<file path="src/rtl/rps_pkg.sv">
// Shared definitions for the rock-paper-scissors match datapath.
package rps_pkg;

    // Match controller states
    typedef enum logic [1:0] {
        IDLE = 2'd0,
        PLAY = 2'd1,
        DONE = 2'd2
    } state_t;

    // Winner encoding
    localparam logic [1:0] WIN_NONE = 2'b00;
    localparam logic [1:0] WIN_A    = 2'b01;
    localparam logic [1:0] WIN_B    = 2'b10;

    // Round wins needed to take the match (best-of-5)
    localparam int DEFAULT_WIN_TARGET = 3;

    // One-hot move codes used by the upstream move-compare stage
    localparam logic [2:0] MOVE_ROCK     = 3'b001;
    localparam logic [2:0] MOVE_PAPER    = 3'b010;
    localparam logic [2:0] MOVE_SCISSORS = 3'b100;

endpackage

</file>
<file path="src/rtl/sat_counter.sv">
// 4-bit up counter with synchronous clear, increment enable and a
// parameterised saturation ceiling.
module sat_counter #(
    parameter logic [3:0] MAX = 4'd15
) (
    input  logic       clk,
    input  logic       rst,
    input  logic       clr,
    input  logic       inc,
    output logic [3:0] count
);

    logic [3:0] count_reg;

    // Clear has priority over increment; increments stop at MAX
    always_ff @(posedge clk or posedge rst) begin
        if (rst) begin
            count_reg <= 4'd0;
        end else if (clr) begin
            count_reg <= 4'd0;
        end else if (inc && (count_reg != MAX)) begin
            count_reg <= count_reg + 4'd1;
        end
    end

    assign count = count_reg;

endmodule

</file>
<file path="src/rtl/match_scoreboard.sv">
// Match scoreboard: tracks round wins for two players and tied rounds,
// declares the match winner once a player reaches WIN_TARGET wins.
module match_scoreboard
    import rps_pkg::*;
#(
    parameter int WIN_TARGET = DEFAULT_WIN_TARGET
) (
    input  logic       clk,
    input  logic       rst,
    input  logic       start,
    input  logic       rnd_valid,
    input  logic       Tie,
    input  logic       WinA,
    input  logic       MoveErr,
    output logic [3:0] scoreA,
    output logic [3:0] scoreB,
    output logic [3:0] ties,
    output logic       bad_round,
    output logic       busy,
    output logic       match_done,
    output logic [1:0] winner
);

    localparam logic [3:0] WIN_T4   = 4'(WIN_TARGET);
    localparam logic [3:0] WIN_LAST = WIN_T4 - 4'd1;
    localparam logic [3:0] TIE_MAX  = 4'd15;

    // Counter slot assignment: 0 = player A, 1 = player B, 2 = ties
    localparam int SLOT_A   = 0;
    localparam int SLOT_B   = 1;
    localparam int SLOT_TIE = 2;

    state_t     state_reg;
    state_t     state_next;

    logic       busy_reg;
    logic       busy_next;
    logic       done_reg;
    logic       done_next;
    logic       bad_reg;
    logic       bad_next;
    logic [1:0] winner_reg;
    logic [1:0] winner_next;

    logic       round_ok;
    logic       inc_a;
    logic       inc_b;
    logic       inc_tie;
    logic       win_a;
    logic       win_b;
    logic [2:0] inc_vec;
    logic [3:0] count_arr [3];

    // Round decode: a round counts only while playing and not overridden by start
    always_comb begin
        round_ok = (state_reg == PLAY) && rnd_valid && !start;
        inc_tie  = round_ok && !MoveErr && Tie;
        inc_a    = round_ok && !MoveErr && !Tie && WinA;
        inc_b    = round_ok && !MoveErr && !Tie && !WinA;
        win_a    = inc_a && (count_arr[SLOT_A] == WIN_LAST);
        win_b    = inc_b && (count_arr[SLOT_B] == WIN_LAST);
        inc_vec  = {inc_tie, inc_b, inc_a};
    end

    // Score and tie counters share one clear (start) and saturate at their ceilings
    generate
        for (genvar gi = 0; gi < 3; gi++) begin : g_cnt
            localparam logic [3:0] CNT_MAX = (gi == SLOT_TIE) ? TIE_MAX : WIN_T4;
            sat_counter #(
                .MAX (CNT_MAX)
            ) u_cnt (
                .clk   (clk),
                .rst   (rst),
                .clr   (start),
                .inc   (inc_vec[gi]),
                .count (count_arr[gi])
            );
        end
    endgenerate

    // FSM state register
    always_ff @(posedge clk or posedge rst) begin
        if (rst) begin
            state_reg <= IDLE;
        end else begin
            state_reg <= state_next;
        end
    end

    // FSM next-state logic; start restarts from any state
    always_comb begin
        state_next = state_reg;
        case (state_reg)
            IDLE: begin
                if (start) state_next = PLAY;
            end
            PLAY: begin
                if (start)              state_next = PLAY;
                else if (win_a || win_b) state_next = DONE;
            end
            DONE: begin
                if (start) state_next = PLAY;
            end
            default: state_next = IDLE;
        endcase
    end

    // FSM output logic: next values of the registered status outputs
    always_comb begin
        busy_next   = (state_next == PLAY);
        done_next   = (state_next == DONE);
        bad_next    = round_ok && MoveErr;
        winner_next = winner_reg;
        if (start) begin
            winner_next = WIN_NONE;
        end else if (win_a) begin
            winner_next = WIN_A;
        end else if (win_b) begin
            winner_next = WIN_B;
        end
    end

    // Status output registers
    always_ff @(posedge clk or posedge rst) begin
        if (rst) begin
            busy_reg   <= 1'b0;
            done_reg   <= 1'b0;
            bad_reg    <= 1'b0;
            winner_reg <= WIN_NONE;
        end else begin
            busy_reg   <= busy_next;
            done_reg   <= done_next;
            bad_reg    <= bad_next;
            winner_reg <= winner_next;
        end
    end

    assign scoreA     = count_arr[SLOT_A];
    assign scoreB     = count_arr[SLOT_B];
    assign ties       = count_arr[SLOT_TIE];
    assign bad_round  = bad_reg;
    assign busy       = busy_reg;
    assign match_done = done_reg;
    assign winner     = winner_reg;

endmodule

</file>
<file path="config.mk">
export PLATFORM = ihp-sg13g2
export DESIGN_NAME = match_scoreboard
export DESIGN_NICKNAME = d
export VERILOG_FILES = /design/src/rtl/rps_pkg.sv /design/src/rtl/sat_counter.sv /design/src/rtl/match_scoreboard.sv
export SDC_FILE = /design/constraint.sdc
export NUM_CORES = 1
export LEC_CHECK = 0
export BUFFER_PORTS_ARGS = -buffer_cell sg13g2_buf_2
export CAP_MARGIN = 40
export CORE_AREA = 20 20 83 86
export CTS_CLUSTER_DIAMETER = 100
export CTS_CLUSTER_SIZE = 4
export DETAILED_ROUTE_END_ITERATION = 16
export DIE_AREA = 0 0 103 106
export PLACE_DENSITY = 0.73
export SLEW_MARGIN = 25
export SYNTH_ARGS = -nofsm -noshare
export SYNTH_HDL_FRONTEND = slang
export SYNTH_SLANG_ARGS = --single-unit
</file>
<file path="constraint.sdc">
create_clock -name clk -period 2.98 [get_ports clk]
set_clock_uncertainty 0.1 [all_clocks]
set_input_delay 0.149 -clock clk [delete_from_list [all_inputs] [get_ports clk]]
set_output_delay 0.149 -clock clk [all_outputs]
set_load 0.1 [all_outputs]
</file>
## Yosys cells after proc, flatten, opt, wreduce, memory -nomap -nowiden

Index checks and enable logic that the tools add are counted.

| cells by class | value |
|---|---|
| mux-type cells | 13 |
| equality and inequality tests | 9 |
| reductions and logical operators | 24 |
| add/sub/neg operators | 3 |

Operator list:

| cell | number |
|---|---|
| 4-bit two-way mux | 6 |
| 1-bit logical AND | 13 |
| 4-bit by 1-bit adder with 4-bit output (second input constant) | 3 |
| 2-bit two-way mux | 6 |
| 4-bit by 2-bit == test with 1-bit output (second input constant) | 2 |
| 4-bit by 2-bit != test with 1-bit output (second input constant) | 2 |
| 2-bit nonzero test | 3 |
| 2-bit by 1-bit == test with 1-bit output (second input constant) | 2 |
| 2-bit == test (second input constant) | 2 |
| 1-bit logical NOT | 4 |
| 4-bit != test (second input constant) | 1 |
| 2-bit case mux with 2 select lines | 1 |
| 3-bit nonzero test | 1 |
| 2-bit logical NOT | 1 |
| 2-bit OR reduction | 1 |
| 1-bit logical OR | 1 |

| storage, ports and cells | value |
|---|---|
| output and inout bits | 17 |
| flip-flop bits (word level) | 19 |
| input port bits | 7 |

## Longest topological paths before layout

| depth | value |
|---|---|
| depth after elaboration | 12 |
| gate-level depth with buffers | 6 |
| mapped depth without buffers | 4 |

## Modules after synthesis

Synthesis repeated with hierarchy kept, for this count alone.

| unflattened totals | value |
|---|---|
| cell total of the unflattened synthesis | 97 |
| area, all modules | 1,551.3 um^2 |

By module, submodules not included:

| module | area each (um^2) | instances | cells an instance |
|---|---|---|---|
| sat_counter at g_cnt[0].u_cnt ... | 344.7 | 2 | 20 |
| match_scoreboard | 518.9 | 1 | 36 |
| sat_counter at g_cnt[2].u_cnt | 342.9 | 1 | 21 |

## Worst setup path before layout

Ideal clock, no wire load.

| path | value |
|---|---|
| path kind | register to register |
| start point | register busy (netlist name) |
| end point | register g_cnt[0].u_cnt.count_reg[3] |
| library setup time | 0.118 ns |
| stages on the path, launching flop included | 5 |
| required time | 2.762 ns |
| path slack | 1.587 ns |
| path buffers | 0 |
| data arrival time | 1.175 ns |
| path through | dfrbpq_1 -> nand2b_2 -> nor4_2 -> nand3_1 -> mux2_1 |

RTL lines:

| element | line | RTL |
|---|---|---|
| to (signal assigned) | sat_counter.sv:22 | `count_reg <= count_reg + 4'd1;` |
| to (decl) | sat_counter.sv:13 | `logic [3:0] count_reg;` |

==> metrics.md <==
| Metric | Value |
|---|---|
| First-pass DRT Iterations | `4` |
| Worst Hold Launch | `start` |
| Status | `completed` |
| Mapped Area | `1660 um2` |
| Clock Pin Slew Worst Setup and Hold Paths | `0.06 ns` |
| Row count | `16` |
| Core box area | `3770 um2` |
| Via density | `6.04` |
| Flops & latches, synth | `17` |
| Routed len/inst | `about 23 um` |
| Power per cell area | `between 200 and 250 nW/um2` |
| RSZ-0062 raised after global routing | `false` |
| Chip height | `106 um` |
| Final Max Tran Viols | `0` |
| CP Class | `flop to flop` |
| Routed wire length | `3090 um` |
| CTS resizes | `0` |
| Fmax | `approximately 830 MHz` |
| TNS Setup | `0 ns` |
| Final setup violation count | `0` |
| Share of the synthesized area in the top cell type | `50.2%` |
| Die W | `approximately 100 um` |
| Tap Count | `0` |
| Worst hold slack | `0.0339 ns` |
| Top-level port count | `24` |
| Synth-to-layout area growth | `15.7%` |
| Final ANT Viol Nets | `0` |
| Hold Path Depth | `2` |
| CP Capture Type | `flop` |
| # DRC | `0` |
| Commonest non-fill, non-tap cells in the layout | `28 x buf_2, 17 x dfrbpq_1, 10 x inv_1, 10 x nor2b_1` |
| Mapped Cells | `100` |
| Syn avg cell area | `16.6 um2` |
| Max-fanout violation count | `0` |
| Die area | `10900 um2` |
| Largest stage delay, worst path | `approximately 0.27 ns` |
| Final period util | `40.2%` |
| Arr. time, crit path | `1.17 ns` |
| Tightest Pin Transition | `0.227 ns` |
| Critical-path top delay cell | `nor4_2` |
| Sequential share of the synthesized area | `between 50% and 60%` |
| Largest net degree at the start of global routing | `9` |
| R2R cell count | `4` |
| Worst VDD drop | `1.66 mV` |
| Leading area contributor after synthesis | `dfrbpq_1` |
| Final-layout fill cell count | `228` |
| HPWL Detailed | `2430 um` |
| Cts bufs inserted | `5` |
| Relative slew slack | `between 90 and 100%` |
| Initial Util | `44.0%` |
| Fin crit period | `1.20 ns` |
| Vias | `797` |
| Remaining global-route overflow | `0` |
| Iteration-0 DRC Markers | `32` |
| Routability Congestion | `roughly 0.49` |
| Cell Count, Final, Fillers Out | `132` |
| CTS tree | `done` |
| Hold Crit Class | `input pin to flop` |
| Global-route wire length before repair | `about 5000 um` |
| Diode count | `0` |
| Root Buffer | `buf_2` |
| Crit path required time | `2.95 ns` |
| Synthesized net count | `approximately 110` |
| Static Leak | `123 nW` |
| PnR worst setup slack | `1.78 ns` |
| Proportion of layout cells with a drive suffix above 1 | `between 20% and 30%` |
| Final Hold Viols | `0` |
| Initial antenna violation count | `0` |
| Unique masters post-synth | `24` |
| Hold_buf cts | `0` |
| Crit Path Max Fanout | `7` |
| Clock buffer depth | `2` |
| Setup WS pre-CTS | `between 1.5 and 2 ns` |
| Worst-Skew Late Latency | `0.19 ns` |
| Startpoint Class | `flop` |
| Layout Utilization | `between 50% and 60%` |
| Vias in the first global route | `780` |
| Most common cell after layout, fill and taps aside | `buf_2` |
| Number of max-cap violations | `0` |
| CTS HTree Levels | `2` |
| Post CTS Setup Buffer Count | `0` |
| Final #Nets | `~140` |
| IO Port Bufs | `23` |
| Crit path from | `match_done` |
| Inst Count DP | `124` |
| Worst R2R Start | `match_done` |
| Max reg flops | `12` |
| GRT Overall Usage | `under 10%` |
| Ys Warns | `1` |
| Largest cells by area after synthesis | `dfrbpq_1 50%, nor2b_1 5.5%, a21oi_1 4.9%, nor3_1 4.9%, nor4_2 3.9%` |
| Clock sink total | `17` |
| Worst-path cell chain | `nand2b_1, nor4_2, nand3_1, mux2_1` |
[logic make-up after synthesis]
logic type | synth area share [%]
muxes | 3.28
buffers and inverters | 4.59
DFF | 50.2
AOI/OAI and AO/OA | 8.42
and+or+nand+nor | 33.6
[final cells by class]
class                   instances  area [um2]  share of cell area (%)
flip-flops and latches         17         833                    43.3
multi-input cells              73         751                    39.1
repair buffers                 27         238                    12.4
clock buffers                   5        45.4                    2.36
inverters                       7        38.1                    1.98
clock inverters                 3        16.3                   0.850
[critical path, delay by kind of cell, from the launching register on]
kind             cells  cell delay (ns)
DFF                  1             0.20
muxes                1             0.15
and+or+nand+nor      3             0.64
[layer usage]
layer	routed length, um	vias to the layer above	global-route usage, %
Metal5	0	-	0
Metal4	77	0	0
Metal3	1450	17	6.75
Metal2	1560	360	11.0
Metal1	-	420	-
[Yosys cell counts (all sizes together)]
master / number
a21o: 1
a21oi: 9
and2: 1
and3: 2
and4: 2
buf: 3
dfrbpq: 17
inv: 7
mux2: 3
nand2: 5
nand2b: 5
nand3: 4
nand3b: 3
nand4: 1
nor2: 7
nor2b: 10
nor3: 9
nor4: 4
o21ai: 5
or2: 1
or3: 1
[power by group]
part           internal [mW]  switching (mW)
Sequential             0.307        0.000827
Clock                 0.0363          0.0519
Combinational        0.00667          0.0174
[per-stage QoR]
step	instance area (um2)	power (mW)
after global routing	1920	0.436
after global placement	1860	0.336
after floorplan	1660	0.329
after detailed placement	1860	0.337
after CTS	1920	0.424
final	1920	0.420
[final timing paths]
path	end	slack [ns]
hold / removal	g_cnt[0].u_cnt.count[0]	0.03
max in group asynchronous	match_done	2.38
hold reg to reg	g_cnt[2].u_cnt.count[0]	0.23
min in group asynchronous	g_cnt[1].u_cnt.count[1]	0.10
setup reg to reg	g_cnt[0].u_cnt.count[3]	1.78
setup / recovery	g_cnt[0].u_cnt.count[3]	1.78
Power figures use the tool's default switching activity.
